Note: the PDK is modified. The flow below ran on IHP SG13G2 with a modified .lib file, in which the cells' delays, pin capacitances and power were randomly rescaled. The results are therefore not those of the original IHP SG13G2. The other PDK files (.lef, .gds, wire RC) are unchanged.

File: src/rtl/div_pkg.sv
// Shared definitions for the divider issue controller: state encoding,
// response error codes and default widths.
package div_pkg;

    localparam int unsigned DEF_WIDTH = 16;
    localparam int unsigned DEF_TAG_W = 4;

    localparam logic [1:0] ST_IDLE   = 2'd0;
    localparam logic [1:0] ST_LAUNCH = 2'd1;
    localparam logic [1:0] ST_WAIT   = 2'd2;
    localparam logic [1:0] ST_RESP   = 2'd3;

    typedef enum logic [1:0] {
        StIdle   = ST_IDLE,
        StLaunch = ST_LAUNCH,
        StWait   = ST_WAIT,
        StResp   = ST_RESP
    } state_e;

    localparam logic [1:0] ERR_OK      = 2'd0;
    localparam logic [1:0] ERR_DIV0    = 2'd1;
    localparam logic [1:0] ERR_OVF     = 2'd2;
    localparam logic [1:0] ERR_TIMEOUT = 2'd3;

endpackage

File: src/rtl/div_screen.sv
// Combinational screening of operands that must not reach the divider.
// Optional DIV_FASTPATH_EN also resolves divisors of +1/-1 locally.
module div_screen import div_pkg::*; #(
    parameter int unsigned WIDTH = DEF_WIDTH
) (
    input  logic [WIDTH-1:0] a,
    input  logic [WIDTH-1:0] b,
    output logic             is_div0,
    output logic             is_ovf,
    output logic             is_fast,
    output logic [WIDTH-1:0] quot,
    output logic [WIDTH-1:0] rem
);

    localparam logic [WIDTH-1:0] MinNeg   = {1'b1, {(WIDTH-1){1'b0}}};
    localparam logic [WIDTH-1:0] MinusOne = '1;
`ifdef DIV_FASTPATH_EN
    localparam logic [WIDTH-1:0] PlusOne  = WIDTH'(1);
`endif

    always_comb begin
        is_div0 = (b == '0);
        is_ovf  = (a == MinNeg) && (b == MinusOne);
`ifdef DIV_FASTPATH_EN
        is_fast = !is_ovf && ((b == PlusOne) || (b == MinusOne));
`else
        is_fast = 1'b0;
`endif
        quot = '0;
        rem  = '0;
        if (is_div0) begin
            quot = '1;
            rem  = a;
        end else if (is_ovf) begin
            quot = a;
`ifdef DIV_FASTPATH_EN
        end else if (is_fast) begin
            quot = (b == PlusOne) ? a : (~a + PlusOne);
`endif
        end
    end

endmodule

File: src/rtl/div_issue_ctrl.sv
// Request front-end for the sequential signed divider: screens special cases,
// launches the divider, gates its clock and returns responses. Macro: DIV_FASTPATH_EN.
module div_issue_ctrl import div_pkg::*; #(
    parameter int unsigned WIDTH   = DEF_WIDTH,
    parameter int unsigned TAG_W   = DEF_TAG_W,
    parameter int unsigned TIMEOUT = 24
) (
    input  logic             clk,
    input  logic             rst,
    input  logic             req_valid,
    output logic             req_ready,
    input  logic [WIDTH-1:0] req_a,
    input  logic [WIDTH-1:0] req_b,
    input  logic [TAG_W-1:0] req_tag,
    output logic             resp_valid,
    input  logic             resp_ready,
    output logic [WIDTH-1:0] resp_quot,
    output logic [WIDTH-1:0] resp_rem,
    output logic [TAG_W-1:0] resp_tag,
    output logic [1:0]       resp_err,
    output logic             div_clk_en,
    output logic             div_start,
    output logic [WIDTH-1:0] div_a,
    output logic [WIDTH-1:0] div_b,
    input  logic             div_valid,
    input  logic [WIDTH-1:0] div_quot,
    input  logic [WIDTH-1:0] div_rem
);

    localparam int unsigned     CNT_W   = $clog2(TIMEOUT + 1);
    localparam logic [CNT_W-1:0] CntLast = CNT_W'(TIMEOUT - 1);

    state_e             state_q, state_d;
    logic [WIDTH-1:0]   a_q, a_d, b_q, b_d;
    logic [WIDTH-1:0]   quot_q, quot_d, rem_q, rem_d;
    logic [TAG_W-1:0]   tag_q, tag_d;
    logic [1:0]         err_q, err_d;
    logic [CNT_W-1:0]   cnt_q, cnt_d;
    logic               drain_q, drain_d;
    logic               accept;

    logic               scr_div0, scr_ovf, scr_fast;
    logic [WIDTH-1:0]   scr_quot, scr_rem;

    div_screen #(
        .WIDTH (WIDTH)
    ) u_screen (
        .a       (req_a),
        .b       (req_b),
        .is_div0 (scr_div0),
        .is_ovf  (scr_ovf),
        .is_fast (scr_fast),
        .quot    (scr_quot),
        .rem     (scr_rem)
    );

    assign accept = req_valid && req_ready;

    always_comb begin
        state_d = state_q;
        a_d     = a_q;
        b_d     = b_q;
        quot_d  = quot_q;
        rem_d   = rem_q;
        tag_d   = tag_q;
        err_d   = err_q;
        cnt_d   = cnt_q;
        drain_d = 1'b0;
        unique case (state_q)
            StIdle: begin
                if (accept) begin
                    a_d   = req_a;
                    b_d   = req_b;
                    tag_d = req_tag;
                    if (scr_div0 || scr_ovf || scr_fast) begin
                        quot_d  = scr_quot;
                        rem_d   = scr_rem;
                        err_d   = scr_div0 ? ERR_DIV0 : (scr_ovf ? ERR_OVF : ERR_OK);
                        state_d = StResp;
                    end else begin
                        state_d = StLaunch;
                    end
                end
            end
            StLaunch: begin
                cnt_d   = '0;
                state_d = StWait;
            end
            StWait: begin
                cnt_d = cnt_q + 1'b1;
                // A result arriving on the last allowed cycle still beats the timeout.
                if (div_valid) begin
                    quot_d  = div_quot;
                    rem_d   = div_rem;
                    err_d   = ERR_OK;
                    drain_d = 1'b1;
                    state_d = StResp;
                end else if (cnt_q == CntLast) begin
                    quot_d  = '0;
                    rem_d   = '0;
                    err_d   = ERR_TIMEOUT;
                    drain_d = 1'b1;
                    state_d = StResp;
                end
            end
            StResp: begin
                if (resp_ready) begin
                    state_d = StIdle;
                end
            end
            default: state_d = StIdle;
        endcase
    end

    always_ff @(posedge clk) begin
        if (!rst) begin
            state_q <= StIdle;
            a_q     <= '0;
            b_q     <= '0;
            quot_q  <= '0;
            rem_q   <= '0;
            tag_q   <= '0;
            err_q   <= ERR_OK;
            cnt_q   <= '0;
            drain_q <= 1'b0;
        end else begin
            state_q <= state_d;
            a_q     <= a_d;
            b_q     <= b_d;
            quot_q  <= quot_d;
            rem_q   <= rem_d;
            tag_q   <= tag_d;
            err_q   <= err_d;
            cnt_q   <= cnt_d;
            drain_q <= drain_d;
        end
    end

    // Ready is masked while reset is held so nothing is accepted during reset.
    assign req_ready  = rst && (state_q == StIdle);
    assign resp_valid = (state_q == StResp);
    assign resp_quot  = quot_q;
    assign resp_rem   = rem_q;
    assign resp_tag   = tag_q;
    assign resp_err   = err_q;
    assign div_start  = (state_q == StLaunch);
    assign div_clk_en = (state_q == StLaunch) || (state_q == StWait) || drain_q;
    assign div_a      = a_q;
    assign div_b      = b_q;

endmodule

File: config.mk
export PLATFORM = ihp-sg13g2
export DESIGN_NAME = div_issue_ctrl
export DESIGN_NICKNAME = d
export VERILOG_FILES = /design/src/rtl/div_pkg.sv /design/src/rtl/div_screen.sv /design/src/rtl/div_issue_ctrl.sv
export SDC_FILE = /design/constraint.sdc
export NUM_CORES = 1
export LEC_CHECK = 0
export BUFFER_PORTS_ARGS = -buffer_cell sg13g2_buf_2
export CAP_MARGIN = 20
export CORE_MARGIN = 20
export CORE_UTILIZATION = 45
export DETAILED_ROUTE_END_ITERATION = 10
export GPL_TIMING_DRIVEN = 0
export LIB_FILES = /design/modified/sg13g2_stdcell_typ_1p20V_25C.lib
export PLACE_DENSITY = 0.71
export SLEW_MARGIN = 20
export SYNTH_ARGS = -nofsm -noshare
export SYNTH_HDL_FRONTEND = slang
export SYNTH_HIERARCHICAL = 1
export SYNTH_SLANG_ARGS = --single-unit
export TNS_END_PERCENT = 20
File: constraint.sdc
create_clock -name clk -period 3.9 [get_ports clk]
set_input_delay 0.78 -clock clk [delete_from_list [all_inputs] [get_ports clk]]
set_output_delay 0.78 -clock clk [all_outputs]
set_load 0.01 [all_outputs]
File: ihp-sg13g2_excerpts/config.mk
# From ihp-sg13g2/config.mk (excerpt)
# The design's config.mk overrides what is set with ?=.
export DONT_USE_CELLS += \
sg13g2_lgcp_1 \
sg13g2_sighold \
sg13g2_slgcp_1 \
sg13g2_dfrbp_2
export IO_PLACER_V ?= Metal2
export IO_PLACER_H ?= Metal3
export CORE_MARGIN ?= 17.5
export PLACE_DENSITY ?= 0.65
export MIN_ROUTING_LAYER    ?= Metal2
export MAX_ROUTING_LAYER    ?= Metal5
File: ihp-sg13g2_excerpts/tech.lef
# From ihp-sg13g2/lef/sg13g2_tech.lef (excerpt)
LAYER Metal2
  TYPE ROUTING ;
  DIRECTION VERTICAL ;
  PITCH 0.48 ;
  WIDTH 0.20 ;
END Metal2
LAYER Metal3
  TYPE ROUTING ;
  DIRECTION HORIZONTAL ;
  PITCH 0.42 ;
  WIDTH 0.20 ;
END Metal3
LAYER Metal4
  TYPE ROUTING ;
  DIRECTION VERTICAL ;
  PITCH 0.48 ;
  WIDTH 0.20 ;
END Metal4
LAYER Metal5
  TYPE ROUTING ;
  DIRECTION HORIZONTAL ;
  PITCH 0.42 ;
  WIDTH 0.20 ;
END Metal5
# From ihp-sg13g2/lef/sg13g2_stdcell.lef (excerpt)
SITE CoreSite
  CLASS CORE ;
  SIZE 0.48 BY 3.78 ;
END CoreSite
File: ihp-sg13g2_excerpts/setRC.tcl
# From ihp-sg13g2/setRC.tcl (excerpt)
# Resistance in kohm and capacitance in pF, per um of wire. Final timing uses extracted values instead.
set_layer_rc -layer Metal2 -resistance 2.53519E-03 -capacitance 1.69121E-04
set_layer_rc -layer Metal3 -resistance 1.54329E-03 -capacitance 1.82832E-04
set_layer_rc -layer Metal4 -resistance 6.31424E-04 -capacitance 1.66454E-04
set_layer_rc -layer Metal5 -resistance 6.84051E-04 -capacitance 8.57431E-05
set_wire_rc -signal -resistance 2.07259E-03 -capacitance 1.73072E-04
set_wire_rc -clock -resistance 2.48603E-03 -capacitance 1.44812E-04
File: ihp-sg13g2_excerpts/modified/cells.lib
/* modified .lib (not the original values) */
/* Excerpt of the modified library that the flow read. Cells: for some kinds of gate, the type with
   the most instances after synthesis of run 1. Some cells of the worst setup path after layout of
   run 1 are included. Some of that path's arcs have their delay table, with only the index points
   near the path's slews and loads. Of an arc's conditions, only those that set its delay on the
   path are kept. Further tables are examples, with their first few index points only. Everything
   else is left out. */
/* /design/modified/sg13g2_stdcell_typ_1p20V_25C.lib (modified) */
library (sg13g2_stdcell_typ_1p20V_25C) {
  delay_model : table_lookup;
  capacitive_load_unit (1,pf);
  leakage_power_unit : "1pW";
  time_unit : "1ns";
  voltage_unit : "1V";
  input_threshold_pct_fall : 50;
  input_threshold_pct_rise : 50;
  nom_voltage : 1.2;
  output_threshold_pct_fall : 50;
  output_threshold_pct_rise : 50;
  slew_lower_threshold_pct_fall : 20;
  slew_lower_threshold_pct_rise : 20;
  slew_upper_threshold_pct_fall : 80;
  slew_upper_threshold_pct_rise : 80;
  power_lut_template (POWER_7x7ds1) {
    variable_1 : input_transition_time;
    variable_2 : total_output_net_capacitance;
  }
  lu_table_template (TIMING_DELAY_7x7ds1) {
    variable_1 : input_net_transition;
    variable_2 : total_output_net_capacitance;
  }
  power_lut_template (passive_POWER_7x1ds1) {
    variable_1 : input_transition_time;
  }
  cell (sg13g2_a21oi_1) {
    area : 9.072;
    cell_leakage_power : 236.967;
    pin (Y) {
      direction : "output";
      function : "!((A1*A2)+B1)";
      max_capacitance : 0.3;
      timing () {
        related_pin : "A1";
        timing_sense : negative_unate;
        timing_type : combinational;
        cell_rise (TIMING_DELAY_7x7ds1) {
          index_1 ("0.0186, 0.0966");
          index_2 ("0.001, 0.0234, 0.039");
          values ( \
            "0.0417501, 0.159046, 0.239175", \
            "0.0646565, 0.187934, 0.268441" \
          );
        }
      }
    }
    pin (A1) {
      direction : "input";
      capacitance : 0.00319476;
      rise_capacitance : 0.00316508;
      fall_capacitance : 0.00322444;
    }
    pin (A2) {
      direction : "input";
      capacitance : 0.00323246;
      rise_capacitance : 0.00328157;
      fall_capacitance : 0.00318335;
    }
    pin (B1) {
      direction : "input";
      capacitance : 0.00305099;
      rise_capacitance : 0.00312573;
      fall_capacitance : 0.00297626;
    }
  }
  cell (sg13g2_and2_1) {
    area : 9.072;
    cell_leakage_power : 207.791;
    pin (X) {
      direction : "output";
      function : "(A*B)";
      max_capacitance : 0.3;
    }
    pin (A) {
      direction : "input";
      capacitance : 0.0031782;
      rise_capacitance : 0.00318046;
      fall_capacitance : 0.00317593;
    }
    pin (B) {
      direction : "input";
      capacitance : 0.00317015;
      rise_capacitance : 0.00323687;
      fall_capacitance : 0.00310343;
    }
  }
  cell (sg13g2_and4_1) {
    area : 14.5152;
    pin (X) {
      direction : "output";
      function : "(A*B*C*D)";
      max_capacitance : 0.3;
      timing () {
        related_pin : "D";
        timing_sense : positive_unate;
        timing_type : combinational;
        cell_rise (TIMING_DELAY_7x7ds1) {
          index_1 ("0.0186, 0.0966, 0.174, 0.3294");
          index_2 ("0.001, 0.0234");
          values ( \
            "0.19414, 0.309296", \
            "0.23299, 0.348679", \
            "0.261524, 0.378667", \
            "0.305393, 0.426303" \
          );
        }
      }
    }
    pin (A) {
      direction : "input";
      capacitance : 0.00296221;
      rise_capacitance : 0.0029455;
      fall_capacitance : 0.00297893;
    }
    pin (B) {
      direction : "input";
      capacitance : 0.00311974;
      rise_capacitance : 0.00316282;
      fall_capacitance : 0.00307664;
    }
    pin (C) {
      direction : "input";
      capacitance : 0.00311399;
      rise_capacitance : 0.00316871;
      fall_capacitance : 0.00305926;
    }
    pin (D) {
      direction : "input";
      capacitance : 0.00312394;
      rise_capacitance : 0.00319046;
      fall_capacitance : 0.0030574;
    }
  }
  cell (sg13g2_buf_1) {
    area : 7.2576;
    cell_leakage_power : 173.198;
    pin (X) {
      direction : "output";
      function : "A";
      max_capacitance : 0.3;
      timing () {
        related_pin : "A";
        timing_sense : positive_unate;
        timing_type : combinational;
        cell_rise (TIMING_DELAY_7x7ds1) {
          index_1 ("0.0186, 0.0966, 0.174");
          index_2 ("0.0234, 0.039, 0.0648, 0.108");
          values ( \
            "0.125693, 0.173191, 0.251593, 0.382556", \
            "0.162659, 0.210234, 0.288512, 0.419676", \
            "0.186149, 0.233634, 0.312044, 0.443033" \
          );
        }
      }
    }
    pin (A) {
      direction : "input";
      capacitance : 0.00215022;
      rise_capacitance : 0.00217809;
      fall_capacitance : 0.00212235;
    }
  }
  cell (sg13g2_buf_16) {
    area : 45.36;
    pin (X) {
      direction : "output";
      function : "A";
      max_capacitance : 4.8;
      timing () {
        related_pin : "A";
        timing_sense : positive_unate;
        timing_type : combinational;
        cell_rise (TIMING_DELAY_7x7ds1) {
          index_1 ("0.174, 0.3294");
          index_2 ("0.001, 0.3744");
          values ( \
            "0.128648, 0.212777", \
            "0.16735, 0.256118" \
          );
        }
      }
    }
    pin (A) {
      direction : "input";
      capacitance : 0.0161974;
      rise_capacitance : 0.016469;
      fall_capacitance : 0.0159258;
    }
  }
  cell (sg13g2_dfrbpq_1) {
    area : 48.9888;
    cell_leakage_power : 806.615;
    pin (Q) {
      direction : "output";
      function : "IQ";
      max_capacitance : 0.3;
      timing () {
        related_pin : "CLK";
        timing_sense : non_unate;
        timing_type : rising_edge;
        cell_rise (TIMING_DELAY_7x7ds1) {
          index_1 ("0.0186, 0.0966");
          index_2 ("0.001, 0.0234, 0.039");
          values ( \
            "0.2204, 0.312394, 0.37347", \
            "0.273375, 0.36618, 0.427419" \
          );
        }
      }
    }
    pin (CLK) {
      direction : "input";
      capacitance : 0.00324053;
      rise_capacitance : 0.00347414;
      fall_capacitance : 0.00296797;
      internal_power () {
        rise_power (passive_POWER_7x1ds1) {
          index_1 ("0.0186, 0.0966");
          values ( \
            "0.0140294, 0.0135388" \
          );
        }
      }
    }
    pin (D) {
      direction : "input";
      capacitance : 0.00166096;
      rise_capacitance : 0.00164915;
      fall_capacitance : 0.00167277;
    }
    pin (RESET_B) {
      direction : "input";
      capacitance : 0.00595139;
      rise_capacitance : 0.00596301;
      fall_capacitance : 0.0059417;
    }
    ff (IQ,IQN) {
      clear : "RESET_B'";
      clocked_on : "CLK";
      next_state : "D";
    }
  }
  cell (sg13g2_inv_1) {
    area : 5.4432;
    cell_leakage_power : 149.318;
    pin (Y) {
      direction : "output";
      function : "!(A)";
      max_capacitance : 0.3;
      timing () {
        related_pin : "A";
        timing_sense : negative_unate;
        timing_type : combinational;
        cell_rise (TIMING_DELAY_7x7ds1) {
          index_1 ("0.0186, 0.0966, 0.174");
          index_2 ("0.001, 0.0234");
          values ( \
            "0.0240607, 0.0993294", \
            "0.0466051, 0.149033", \
            "0.0578674, 0.188405" \
          );
        }
      }
    }
    pin (A) {
      direction : "input";
      capacitance : 0.00338359;
      rise_capacitance : 0.00344466;
      fall_capacitance : 0.00332254;
    }
  }
  cell (sg13g2_mux2_1) {
    area : 18.144;
    cell_leakage_power : 349.801;
    pin (X) {
      direction : "output";
      function : "(!S*A0)+(S*A1)";
      max_capacitance : 0.3;
      timing () {
        related_pin : "S";
        timing_sense : negative_unate;
        timing_type : combinational;
        when : "(A0 * !A1)";
        cell_rise (TIMING_DELAY_7x7ds1) {
          index_1 ("0.0966, 0.174, 0.3294");
          index_2 ("0.001, 0.0234, 0.039");
          values ( \
            "0.192033, 0.28149, 0.337859", \
            "0.218749, 0.308172, 0.364439", \
            "0.256669, 0.346174, 0.402521" \
          );
        }
      }
      internal_power () {
        related_pin : "S";
        rise_power (POWER_7x7ds1) {
          index_1 ("0.0186, 0.0966, 0.174");
          index_2 ("0.001, 0.0234");
          values ( \
            "0.00680758, 0.00709303", \
            "0.00673907, 0.00701005", \
            "0.00671567, 0.00693355" \
          );
        }
      }
    }
    pin (A0) {
      direction : "input";
      capacitance : 0.00367033;
      rise_capacitance : 0.00372637;
      fall_capacitance : 0.00361427;
    }
    pin (A1) {
      direction : "input";
      capacitance : 0.00380769;
      rise_capacitance : 0.00386351;
      fall_capacitance : 0.00375186;
    }
    pin (S) {
      direction : "input";
      capacitance : 0.00666641;
      rise_capacitance : 0.0067275;
      fall_capacitance : 0.00660532;
    }
  }
  cell (sg13g2_nand2_1) {
    area : 7.2576;
    cell_leakage_power : 138.118;
    pin (Y) {
      direction : "output";
      function : "!(A*B)";
      max_capacitance : 0.3;
      timing () {
        related_pin : "A";
        timing_sense : negative_unate;
        timing_type : combinational;
        cell_rise (TIMING_DELAY_7x7ds1) {
          index_1 ("0.0186, 0.0966, 0.174");
          index_2 ("0.001, 0.0234");
          values ( \
            "0.031578, 0.120736", \
            "0.0607508, 0.180023", \
            "0.0753092, 0.226998" \
          );
        }
      }
      internal_power () {
        related_pin : "B";
        rise_power (POWER_7x7ds1) {
          index_1 ("0.0186, 0.0966, 0.174");
          index_2 ("0.001, 0.0234");
          values ( \
            "0.00222505, 0.00239335", \
            "0.00205104, 0.00223807", \
            "0.00218375, 0.00216773" \
          );
        }
      }
    }
    pin (A) {
      direction : "input";
      capacitance : 0.00277049;
      rise_capacitance : 0.00281053;
      fall_capacitance : 0.00273045;
    }
    pin (B) {
      direction : "input";
      capacitance : 0.002859;
      rise_capacitance : 0.00297219;
      fall_capacitance : 0.00274579;
    }
  }
  cell (sg13g2_nor3_1) {
    area : 9.072;
    pin (Y) {
      direction : "output";
      function : "!(A+B+C)";
      max_capacitance : 0.3;
      timing () {
        related_pin : "C";
        timing_sense : negative_unate;
        timing_type : combinational;
        cell_rise (TIMING_DELAY_7x7ds1) {
          index_1 ("0.0186, 0.0966");
          index_2 ("0.001, 0.0234");
          values ( \
            "0.060467, 0.281493", \
            "0.0879208, 0.313852" \
          );
        }
      }
    }
    pin (A) {
      direction : "input";
      capacitance : 0.00343252;
      rise_capacitance : 0.00338595;
      fall_capacitance : 0.00347907;
    }
    pin (B) {
      direction : "input";
      capacitance : 0.00344538;
      rise_capacitance : 0.00343442;
      fall_capacitance : 0.00345634;
    }
    pin (C) {
      direction : "input";
      capacitance : 0.00330459;
      rise_capacitance : 0.00339285;
      fall_capacitance : 0.00321633;
    }
  }
  cell (sg13g2_nor4_1) {
    area : 10.8864;
    cell_leakage_power : 234.44;
    pin (Y) {
      direction : "output";
      function : "!(A+B+C+D)";
      max_capacitance : 0.3;
    }
    pin (A) {
      direction : "input";
      capacitance : 0.00340489;
      rise_capacitance : 0.00336574;
      fall_capacitance : 0.00344404;
    }
    pin (B) {
      direction : "input";
      capacitance : 0.00342342;
      rise_capacitance : 0.00341301;
      fall_capacitance : 0.00343382;
    }
    pin (C) {
      direction : "input";
      capacitance : 0.00338846;
      rise_capacitance : 0.00340423;
      fall_capacitance : 0.00337267;
    }
    pin (D) {
      direction : "input";
      capacitance : 0.00322915;
      rise_capacitance : 0.00333388;
      fall_capacitance : 0.00312443;
    }
  }
  cell (sg13g2_o21ai_1) {
    area : 9.072;
    cell_leakage_power : 248.214;
    pin (Y) {
      direction : "output";
      function : "!((A1+A2)*B1)";
      max_capacitance : 0.3;
      timing () {
        related_pin : "B1";
        timing_sense : negative_unate;
        timing_type : combinational;
        when : "(!A1 * A2)";
        cell_fall (TIMING_DELAY_7x7ds1) {
          index_1 ("0.0966, 0.174");
          index_2 ("0.001, 0.0234, 0.039");
          values ( \
            "0.054911, 0.176448, 0.246246", \
            "0.0667215, 0.212564, 0.287096" \
          );
        }
      }
    }
    pin (A1) {
      direction : "input";
      capacitance : 0.00394471;
      rise_capacitance : 0.00405309;
      fall_capacitance : 0.00383634;
    }
    pin (A2) {
      direction : "input";
      capacitance : 0.0039085;
      rise_capacitance : 0.00412722;
      fall_capacitance : 0.00368978;
    }
    pin (B1) {
      direction : "input";
      capacitance : 0.00375527;
      rise_capacitance : 0.00386056;
      fall_capacitance : 0.00364998;
    }
  }
  cell (sg13g2_or3_1) {
    area : 12.7008;
    cell_leakage_power : 320.657;
    pin (X) {
      direction : "output";
      function : "(A+B+C)";
      max_capacitance : 0.3;
      timing () {
        related_pin : "A";
        timing_sense : positive_unate;
        timing_type : combinational;
        cell_rise (TIMING_DELAY_7x7ds1) {
          index_1 ("0.0186, 0.0966");
          index_2 ("0.001, 0.0234, 0.039");
          values ( \
            "0.0593919, 0.121621, 0.161834", \
            "0.0970066, 0.159599, 0.199775" \
          );
        }
      }
    }
    pin (A) {
      direction : "input";
      capacitance : 0.00316496;
      rise_capacitance : 0.00317787;
      fall_capacitance : 0.00315207;
    }
    pin (B) {
      direction : "input";
      capacitance : 0.00308371;
      rise_capacitance : 0.00312854;
      fall_capacitance : 0.00303887;
    }
    pin (C) {
      direction : "input";
      capacitance : 0.00293176;
      rise_capacitance : 0.00304926;
      fall_capacitance : 0.00281427;
    }
  }
  cell (sg13g2_tiehi) {
    area : 7.2576;
    cell_leakage_power : 115.552;
    pin (L_HI) {
      direction : "output";
      function : "1";
    }
  }
  cell (sg13g2_xor2_1) {
    area : 14.5152;
    cell_leakage_power : 413.99;
    pin (X) {
      direction : "output";
      function : "(A^B)";
      max_capacitance : 0.3;
      timing () {
        related_pin : "A";
        timing_sense : non_unate;
        timing_type : combinational;
        cell_rise (TIMING_DELAY_7x7ds1) {
          index_1 ("0.0186, 0.0966");
          index_2 ("0.001, 0.0234, 0.039");
          values ( \
            "0.087502, 0.284094, 0.418739", \
            "0.130136, 0.333413, 0.468496" \
          );
        }
      }
    }
    pin (A) {
      direction : "input";
      capacitance : 0.00540055;
      rise_capacitance : 0.00546483;
      fall_capacitance : 0.00533627;
    }
    pin (B) {
      direction : "input";
      capacitance : 0.00482747;
      rise_capacitance : 0.00490376;
      fall_capacitance : 0.00475118;
    }
  }
}
Results with the modified .lib:
Cells and area after synthesis of run 1, for the excerpt's cell types

Instances and area:

| cell                          | number | area of all instances (sq um) |
|---|---|---|
| nand2_1                       | 109    | 791.1 |
| dfrbpq_1                      | 78     | 3821.1 |
| and2_1                        | 55     | 499.0 |
| o21ai_1                       | 44     | 399.2 |
| a21oi_1                       | 38     | 344.7 |
| buf_1                         | 38     | 275.8 |
| mux2_1                        | 30     | 544.3 |
| nor4_1                        | 7      | 76.2 |
| inv_1                         | 7      | 38.1 |
| buf_16                        | 4      | 181.4 |
| nor3_1                        | 3      | 27.2 |
| and4_1                        | 2      | 29.0 |
| xor2_1                        | 1      | 14.5 |
| or3_1                         | 1      | 12.7 |
| tiehi                         | 1      | 7.3 |
| types not in the excerpt (18) | 88     | 1046.8 |
| all cells                     | 506    | 8108.4 |

Cell delays on the worst setup path of the routed design of run 1

With extracted wires. A load is pins plus wire; the timer also models wire resistance, so a delay can differ from the table's value at that load.

Kind: in2reg
Input arrival: 0.7800 ns

Arcs:

| cell    | timing arc | edges        | input wire delay (ns) | input transition (ns) | fanout | output load (pF) | arc delay (ns) |
|---|---|---|---|---|---|---|---|
| buf_2   | A to X     | fall to fall | 0.0000                | 0.0001                | 3      | 0.0174           | 0.0810 |
| nor4_2  | A to Y     | fall to rise | 0.0002                | 0.0415                | 1      | 0.0056           | 0.1612 |
| and4_1  | D to X     | rise to rise | 0.0001                | 0.1207                | 1      | 0.0148           | 0.3134 |
| buf_8   | A to X     | rise to rise | 0.0003                | 0.1162                | 2      | 0.0101           | 0.1129 |
| buf_1   | A to X     | rise to rise | 0.0001                | 0.0256                | 8      | 0.0512           | 0.2132 |
| buf_16  | A to X     | rise to rise | 0.0006                | 0.2320                | 1      | 0.0031           | 0.1436 |
| buf_1   | A to X     | rise to rise | 0.0000                | 0.0280                | 7      | 0.0372           | 0.1717 |
| nor4_1  | B to Y     | rise to fall | 0.0010                | 0.1713                | 1      | 0.0051           | 0.1071 |
| nor3_1  | C to Y     | fall to rise | 0.0000                | 0.0679                | 1      | 0.0077           | 0.1449 |
| o21ai_1 | B1 to Y    | rise to fall | 0.0001                | 0.1483                | 1      | 0.0090           | 0.1119 |
| buf_8   | A to X     | fall to fall | 0.0001                | 0.0884                | 7      | 0.0838           | 0.1369 |
| buf_16  | A to X     | fall to fall | 0.0005                | 0.0515                | 3      | 0.0216           | 0.0898 |
| buf_1   | A to X     | fall to fall | 0.0002                | 0.0230                | 8      | 0.0734           | 0.2398 |
| mux2_1  | S to X     | fall to rise | 0.0016                | 0.2509                | 1      | 0.0061           | 0.2580 |

Data arrival time: 3.0702 ns
Required time: 4.0833 ns
Setup slack: 1.0131 ns

Results with the modified .lib:
==> results of run 1 <==
sequential cells by signal (all words and copies together), names as in the netlist:
| signal | count |
|---|---|
| div_a | 16 |
| cnt_q | 5 |
| resp_rem | 16 |
| div_b | 16 |
| resp_err | 2 |
| resp_quot | 16 |
| resp_tag | 4 |
| drain_q | 1 |
| state_q | 2 |
worst min-delay path by stage:
stage	end	slack, ps	cells past startpoint
4_1_cts	div_a[15]	420	2
2_1_floorplan	div_a[0]	420	2
3_5_place_dp	div_a[15]	400	2
6_report	div_a[15]	410	2
3_3_place_gp	div_b[12]	400	2
5_1_grt	div_b[3]	440	2
metrics by stage:
step                      power (mW)  hold WS, ps  instance area, µm²  instances
after floorplan                 1.61          424                8670        583
after global placement          1.71          398                9980        728
after detailed placement        1.73          404               10300        768
after CTS                       2.32          416               10700        787
after global routing            2.38          442               10700        787
final                           2.31          414               10700        787
logic make-up after synthesis:
logic type	count (synthesis)
simple gates	240
compound gates	87
flops	78
buf+inv	64
mux	34
other cells	2
xor+xnor	1
power by group through the flow:
stage / Combinational [mW] / Clock (mW) / Sequential, mW
CTS: 0.264 / 0.609 / 1.45
detailed placement: 0.263 / 0 / 1.47
global route: 0.287 / 0.639 / 1.45
floorplan: 0.143 / 0 / 1.47
global placement: 0.245 / 0 / 1.47
finish: 0.263 / 0.600 / 1.45
synthesized netlist by cell type:
| library cell | number |
|---|---|
| and2_1 | 55 |
| nand2b_1 | 3 |
| and4_1 | 2 |
| buf_4 | 6 |
| o21ai_1 | 44 |
| nand3_1 | 35 |
| dfrbpq_1 | 78 |
| nand4_1 | 4 |
| nand2_1 | 109 |
| nor3_2 | 1 |
| nor2_1 | 7 |
| or3_1 | 1 |
| nor4_1 | 7 |
| nor3_1 | 3 |
| nor4_2 | 4 |
| mux2_1 | 30 |
| a22oi_1 | 3 |
| a21oi_1 | 38 |
| nor2b_1 | 4 |
| buf_1 | 38 |
| and3_1 | 1 |
| xor2_1 | 1 |
| mux2_2 | 4 |
| a221oi_1 | 1 |
| buf_16 | 4 |
| buf_2 | 3 |
| tiehi | 1 |
| a21o_1 | 1 |
| inv_1 | 7 |
| buf_8 | 6 |
| tielo | 1 |
| nand3b_1 | 3 |
| nand2b_2 | 1 |
worst max-delay path: cells and delay by family:
kind / cells / cell delay, ps
muxes: 1 / 260
and+or+nand+nor: 4 / 720
buffers and inverters: 8 / 1180
AOI/OAI and AO/OA: 1 / 110
area by class of cell:
cell class / count / area, µm² / share of cell area (%)
buffer: 57 / 713 / 6.68
clock buffer: 17 / 392 / 3.67
clock inverter: 2 / 10.9 / 0.102
inverter: 7 / 38.1 / 0.357
multi-input combinational: 362 / 3520 / 33.0
sequential: 78 / 3820 / 35.8
tie: 79 / 573 / 5.37
timing repair buffer: 185 / 1610 / 15.0
routing by layer:
metal,share of wire (%),GRT usage (%),up-vias
Metal1,-,-,2228
Metal5,0,0,-
Metal3,47,15.0,67
Metal4,1.6,0,0
Metal2,52,21.7,1916
==> impl_metrics.json, run 1 <==
{
  "cts_tree": "built",
  "dp.final_hpwl_um": 16600,
  "critPathMaxFanout": 8,
  "wl_metal3_um": 9490,
  "synth-seq-cells": 78,
  "cts.clk_slew.worst_paths_ps": 40,
  "slowest_delay_ps": 310,
  "yosysUniqueCellTypes": 33,
  "post_cts_resized": 0,
  "irDropWorstVdd_uv": 4060,
  "wl_metal4_um": 318,
  "ys.warnings.count": 4,
  "initial_utilization_pct": 47.1,
  "layout_common_cells": "buf_2, nand2_1, buf_1, dfrbpq_1, tiehi",
  "cts_setup_buffers": 0,
  "synth.largest_area_cell": "dfrbpq_1",
  "critPathRequiredTime_ps": 4080,
  "cp-endpoint": "resp_rem[10]",
  "start_kind": "input port",
  "synth-seq-area-share_pct": 47.1,
  "cts_htree_levels": 4,
  "rsz0062_at_grt": "no",
  "crit_type": "in -> reg",
  "drv_slew": 0,
  "hold_violations": 0,
  "rows": 34,
  "cts_root_buf": "buf_4",
  "clock_skew_ps": 2.90,
  "drt-total-wl_um": 20200,
  "wire_per_inst_um": 25.7,
  "core-area_um2": 17200,
  "hold_buffers": 0,
  "crit_arrival_ps": 3070,
  "netlist.area_leader.share_pct": 47.1,
  "dieArea_um2": 30400,
  "startpoint": "req_b[9]",
  "cp-end-kind": "flip-flop",
  "grt_pass1_wl_um": 30900,
  "p_leak_nw": 873,
  "die_x_um": 174,
  "status": "finished with violations",
  "p_switching_mw": 0.375,
  "tns_ps": 0,
  "pwr-share-clk_pct": 25.9,
  "min_from": "div_a[15]",
  "drive_above_1_share_pct": 24.3,
  "port_buffers": 145,
  "synth_compound_area_share_pct": 9.91,
  "fmax_mhz": 346,
  "syn_to_final_growth_pct": 31.7,
  "place_congestion": 0.557,
  "fin_util_pct": 62.0,
  "critPathSlowestCell": "and4_1",
  "hold_class": "reg -> reg",
  "synthMuxAreaShare_pct": 7.70,
  "ant_nets": 0,
  "grt_start_max_net_pins": 17,
  "syn_inst": 506,
  "io_pins": 147,
  "n_tap_cell": 0,
  "r2r_cells": 10,
  "diodes": 0,
  "sw_frac_of_total_pct": 16.2,
  "synthTopCellsByArea": "dfrbpq_1, nand2_1, mux2_1, and2_1, o21ai_1",
  "intPower_mw": 1.94,
  "synth-simple-area-share_pct": 25.6,
  "violations": "max-fanout violations",
  "track_usage_pct": 8.99,
  "slew_headroom_pct": 85.0,
  "die_h_um": 174,
  "synth.avg_cell_area_um2": 16.0,
  "routed_via_density": 5.35,
  "grt_pass1_vias": 4549,
  "firstDrtPassIters": 4,
  "crit_chain": "buf_2, nor4_2, and4_1, buf_8, buf_1, buf_16, buf_1, nor4_1, nor3_1, o21ai_1, buf_8, buf_16, buf_1, mux2_1",
  "dp_slack_ps": 647,
  "cap_violations": 0,
  "synth.cell_area_um2": 8110,
  "clk_path_buf_depth": 2,
  "synth_xor_area_share_pct": 0.179,
  "power_frac_seq_pct": 62.7,
  "nets": 860,
  "setup_ws_ps": 1010,
  "num_vias": 4211,
  "drt-metal2-wl_um": 10400,
  "tightest_slew_ps": 377,
  "route.detailed.drc": 0,
  "drtIter0Drc": 123,
  "period_share_pct": 74.0,
  "r2r-end": "div_a[12]",
  "power_density_nw_per_um2": 217,
  "cts-buffers-inserted": 17,
  "drv_fanout": 1,
  "crit_path_frequent_cell": "buf_1",
  "mostFrequentLayoutCell": "buf_2",
  "synth_comb_area_leader": "simple AND/OR/NAND/NOR gates",
  "antenna_found_initial": 0,
  "timing.rr.start": "state_q[0]",
  "fill_cells": 960,
  "fin_crit_ps": 2890,
  "insertion_delay_ps": 360,
  "setup_viol": 0,
  "r2r_slack_ps": 1740,
  "pwr-share-comb_pct": 11.4,
  "clock_sinks": 78,
  "grt_overflow": 0
}
Power figures use the tool's default switching activity.
==> run 2, diff against run 1 <==
Settings changed: ABC_AREA from default to 1, PLACE_DENSITY 0.71 to 0.7.
Clock period 3.9 ns to 2.97 ns, I/O delays scaled along.
Results with the modified .lib:
==> run 2 against run 1 <==
The run still ends with max-fanout violations unresolved. Highest routed layer unchanged. Final cell count grew 18%. Setup slack lost 580 ps. Total power increased by 51%. Critical path type unchanged. Sequential cell count unchanged. Sequential share of layout area is 1.6 points lower.
==> impl_metrics.json, run 2 <==
{
  "cts_htree_levels": 4,
  "core-area_um2": 18200,
  "synth.avg_cell_area_um2": 13.3,
  "initial_utilization_pct": 47.2,
  "syn_to_final_growth_pct": 30.1,
  "syn_inst": 646,
  "dp.final_hpwl_um": 18200,
  "layout.cells.non_filler": 930,
  "rows": 35,
  "drv_fanout": 1,
  "hold_class": "reg -> reg",
  "synth.largest_area_cell": "dfrbpq_1",
  "synth_most_common_cell": "a21oi_1",
  "violations": "max-fanout violations",
  "clk_path_buf_depth": 2,
  "sw_frac_of_total_pct": 20.2,
  "crit_arrival_ps": 2720,
  "netlist.area_leader.share_pct": 44.4,
  "slew_headroom_pct": 87.8,
  "port_buffers": 144,
  "wl_metal4_um": 559,
  "die_h_um": 178,
  "synthTopCellsByArea": "dfrbpq_1, a21oi_1, nand2_1, inv_1, o21ai_1",
  "cap_violations": 0,
  "synth-seq-area-share_pct": 44.4,
  "tns_ps": 0,
  "dp_cells": 911,
  "yosysUniqueCellTypes": 29,
  "slowest_delay_ps": 220,
  "p_leak_nw": 939,
  "critPathSlowestCell": "buf_1",
  "clock_sinks": 78,
  "grt_pass1_wl_um": 32800,
  "crit_path_frequent_cell": "buf_1",
  "die_x_um": 178,
  "drive_above_1_share_pct": 23.3,
  "fin_util_pct": 61.4,
  "route.detailed.drc": 0,
  "cts_tree": "built",
  "irDropWorstVdd_uv": 5450,
  "io_pins": 147,
  "synth.cell_area_um2": 8600,
  "start_kind": "input port",
  "cp-end-kind": "flip-flop",
  "dieArea_um2": 31800,
  "wire_per_inst_um": 23.4,
  "fin_crit_ps": 2540,
  "drt-metal2-wl_um": 11300,
  "intPower_mw": 2.79,
  "power_frac_seq_pct": 57.1,
  "setup_viol": 0,
  "hold_violations": 0,
  "period_share_pct": 85.4,
  "power_density_nw_per_um2": 313,
  "insertion_delay_ps": 360,
  "synth-seq-cells": 78,
  "place_congestion": 0.551,
  "firstDrtPassIters": 4,
  "crit_chain": "buf_2, nor2_1, nand2_1, nor2_1, nor2b_2, buf_1, buf_1, nor4_1, nor2_1, buf_2, buf_2, buf_1, buf_4, buf_1, nand3_1, a21oi_1",
  "critPathMaxFanout": 8,
  "drv_slew": 0,
  "n_tap_cell": 0,
  "fmax_mhz": 394,
  "antenna_found_initial": 0,
  "diodes": 0,
  "grt_pass1_vias": 4933,
  "cts_setup_buffers": 0,
  "cts_root_buf": "buf_4",
  "drtIter0Drc": 200,
  "pwr-share-clk_pct": 22.8,
  "layout_common_cells": "buf_2, a21oi_1, inv_1",
  "rsz0062_at_grt": "no",
  "num_vias": 4735,
  "tightest_slew_ps": 307,
  "synth-main-ff-cell": "dfrbpq_1",
  "clock_skew_ps": 4.84,
  "grt_start_max_net_pins": 17,
  "p_switching_mw": 0.708,
  "wl_metal3_um": 9900,
  "drt-total-wl_um": 21700,
  "hold_buffers": 0,
  "cts.clk_slew.worst_paths_ps": 40,
  "ys.warnings.count": 4,
  "setup_ws_ps": 434,
  "critPathRequiredTime_ps": 3160,
  "dp_slack_ps": 57.5,
  "pwr-share-comb_pct": 20.1,
  "grt_overflow": 0,
  "nets": 1003,
  "track_usage_pct": 9.26,
  "ant_nets": 0,
  "netlist_top_cells_count": "a21oi_1, inv_1, nand2_1",
  "routed_via_density": 5.09,
  "status": "finished with violations",
  "cts-buffers-inserted": 17,
  "crit_type": "in -> reg",
  "post_cts_resized": 0,
  "mostFrequentLayoutCell": "buf_2"
}
[run 2: cell count changes in the layout (fill, tap and decap cells not counted), sizes merged, moves of 4 or more]
cell,delta
buf,+8
a21oi,+106
mux2,-34
o21ai,-7
nor2b,+7
nand4,-4
nor4,-10
and2,-55
inv,+119
nor2,+34
nand2,-13
or2,+4
[run 2: cell type report]
class,count,area (µm²)
flip-flops and latches,78,3820
fillers,1048,7030
inverters,126,699
multi-input cells,378,3280
tie cells,79,573
clock buffers,17,392
plain buffers,62,793
clock inverters,2,10.9
repair buffers,188,1630
[run 2: power by group through the flow]
stage | clock, mW | combinational (mW) | sequential [mW]
floorplan | 0 | 0.418 | 2.03
global placement | 0 | 0.648 | 2.02
detailed placement | 0 | 0.704 | 2.02
CTS | 0.810 | 0.707 | 2.00
global route | 0.849 | 0.771 | 2.00
finish | 0.798 | 0.705 | 2.00
[run 2: worst max-delay path: cells and delay by family]
kind	cells	cell delay, ps
buf+inv	8	1290
compound gates	1	80
simple gates	7	750
[run 2: kinds of logic (layout without fill, tap and decap cells)]
family                 count (synthesis)  in the layout  share of synthesized area (%)
AO/OA/AOI/OAI                        183            183                           19.4
buffers and inverters                188            395                           17.3
flip-flops                            78             78                           44.4
other                                  2             79                          0.169
AND/OR/NAND/NOR                      195            195                           18.7
[run 2: path summary, 6_finish.rpt]
kind | start | end | slack (ps) | cells past startpoint
worst max-delay path | req_b[10] | resp_err[0] | 430 | 16
worst min-delay path | div_b[6] | div_b[6] | 420 | 2
worst max register to register | state_q[1] | resp_rem[6] | 1100 | 10
worst min register to register | div_b[6] | div_b[6] | 420 | 2
[run 2: per-stage QoR]
| stage | power, mW | hold slack (ps) | cell area [µm²] |
|---|---|---|---|
| final | 3.50 | 417 | 11200 |
| after global routing | 3.62 | 424 | 11200 |
| after CTS | 3.52 | 419 | 11200 |
| after detailed placement | 2.72 | 404 | 10800 |
| after global placement | 2.66 | 396 | 10500 |
| after floorplan | 2.45 | 386 | 9160 |
[run 2: routing by layer]
metal / share of wire (%) / track usage (%) / up-vias
Metal5: 0 / 0 / -
Metal1: - / - / 2558
Metal4: 2.6 / 0.0861 / 0
Metal2: 52 / 22.9 / 2068
Metal3: 46 / 15.0 / 109
==> run 3, diff against run 2 <==
Settings changed: CORE_MARGIN 20 to 24.
Clock period 2.97 ns to 2.8 ns, I/O delays scaled along.
Results with the modified .lib:
==> run 3 against run 2 <==
The flow still finishes with violations (max-fanout violations). Routed wire length grew 0.92%. Clock skew decreased by 2.2 ps. Global-route usage down 0.78 points. Die area increased by 9.2%. Critical endpoint is now resp_rem[3].
==> impl_metrics.json, run 3 (synthesized netlist as in run 2, its figures left out) <==
{
  "crit_chain": "buf_2, nor2_1, nand2_1, nor2_1, nor2b_2, buf_1, buf_1, nor4_1, nor2_1, buf_2, buf_2, buf_1, buf_4, buf_1, nand3_1, a21oi_1",
  "grt_overflow": 0,
  "start_kind": "input port",
  "cp_top_family": "buffers and inverters",
  "dieArea_um2": 34700,
  "fill_cells": 1053,
  "cts_htree_levels": 4,
  "r2r_cells": 10,
  "setup_ws_ps": 193,
  "place_congestion": 0.553,
  "top_layer": "Metal4",
  "drt-total-wl_um": 22000,
  "grt_pass1_vias": 4885,
  "crit_arrival_ps": 2790,
  "final_area_um2": 11200,
  "power_density_nw_per_um2": 332,
  "cts_setup_buffers": 0,
  "firstDrtPassIters": 5,
  "wire_per_inst_um": 23.6,
  "layout.cells.non_filler": 930,
  "post_cts_resized": 0,
  "ant_nets": 0,
  "cp-end-kind": "flip-flop",
  "dp.final_hpwl_um": 18500,
  "die_h_um": 186,
  "core-area_um2": 18300,
  "holdWs_ps": 406,
  "period_share_pct": 93.1,
  "port_buffers": 144,
  "layout_common_cells": "buf_2, a21oi_1, inv_1",
  "syn_to_final_growth_pct": 30.1,
  "n_tap_cell": 0,
  "drv_fanout": 1,
  "crit_type": "in -> reg",
  "setup_viol": 0,
  "critPathRequiredTime_ps": 2980,
  "io_pins": 147,
  "wl_metal3_um": 10200,
  "die_x_um": 186,
  "track_usage_pct": 8.48,
  "path_depth": 16,
  "dpl_cell_area_um2": 10800,
  "fmax_mhz": 384,
  "wl_metal4_um": 432,
  "hold_buffers": 0,
  "timing.rr.start": "state_q[1]",
  "insertion_delay_ps": 360,
  "nets": 1003,
  "finalPower_mw": 3.71,
  "crit_path_frequent_cell": "buf_1",
  "cp-endpoint": "resp_rem[3]",
  "fin_crit_ps": 2610,
  "cts.clk_slew.worst_paths_ps": 40,
  "hold_class": "in -> reg",
  "tns_ps": 0,
  "path_buf_inv": 8,
  "startpoint": "req_b[10]",
  "violations": "max-fanout violations",
  "status": "finished with violations",
  "irDropWorstVdd_uv": 4160,
  "initial_utilization_pct": 47.0,
  "critPathSlowestCell": "buf_1",
  "p_leak_nw": 946,
  "drt-metal2-wl_um": 11300,
  "drive_above_1_share_pct": 23.3,
  "cap_violations": 0,
  "drtIter0Drc": 209,
  "clock_skew_ps": 2.61,
  "cts_root_buf": "buf_4",
  "rsz0062_at_grt": "no",
  "seq_area_um2": 3820,
  "grt_pass1_wl_um": 32500,
  "r2r-end": "resp_rem[3]",
  "rows": 35,
  "diodes": 0,
  "dp_cells": 911,
  "critPathMaxFanout": 8,
  "r2r_slack_ps": 970,
  "multiInputGateArea_um2": 3280,
  "hold_violations": 0,
  "cts-buffers-inserted": 17,
  "drv_slew": 0,
  "clock_sinks": 78,
  "grt_start_max_net_pins": 17,
  "num_vias": 4704,
  "cts_tree": "built",
  "fin_util_pct": 61.2,
  "antenna_found_initial": 0,
  "tightest_slew_ps": 313,
  "mostFrequentLayoutCell": "buf_2",
  "slew_headroom_pct": 87.5,
  "route.detailed.drc": 0,
  "slowest_delay_ps": 230,
  "routed_via_density": 5.06,
  "clk_path_buf_depth": 2,
  "dp_slack_ps": -126
}
## run 3: metal layers
| layer | vias up | track usage, % |
|---|---|---|
| Metal5 | - | 0 |
| Metal4 | 0 | 0.222 |
| Metal3 | 77 | 14.3 |
| Metal2 | 2075 | 20.0 |
| Metal1 | 2552 | - |
## run 3: area by class of cell
type | instances | area share, %
flip-flops and latches | 78 | 34.1
multi-input cells | 378 | 29.3
repair buffers | 188 | 14.5
plain buffers | 62 | 7.08
inverters | 126 | 6.24
tie cells | 79 | 5.12
clock buffers | 17 | 3.50
clock inverters | 2 | 0.0973
## run 3: worst min-delay path by stage
stage          slack [ps]          end  startpoint  cells after the start
6_report              410  resp_tag[2]  req_tag[2]                      3
5_1_grt               390  resp_tag[3]  req_tag[3]                      3
4_1_cts               400  resp_tag[3]  req_tag[3]                      3
3_5_place_dp          400     div_b[8]    div_b[8]                      2
3_3_place_gp          400     div_b[9]    div_b[9]                      2
2_1_floorplan         390     cnt_q[2]    cnt_q[2]                      2
## run 3: power by group
group | total [mW] | internal (mW) | switching [mW]
combinational | 0.750 | 0.357 | 0.393
sequential | 2.12 | 2.08 | 0.0328
clock | 0.845 | 0.520 | 0.324
## run 3: worst min-delay path: stages
cell and delay (ps):
buf_2 60, nand2_1 50, o21ai_1 40
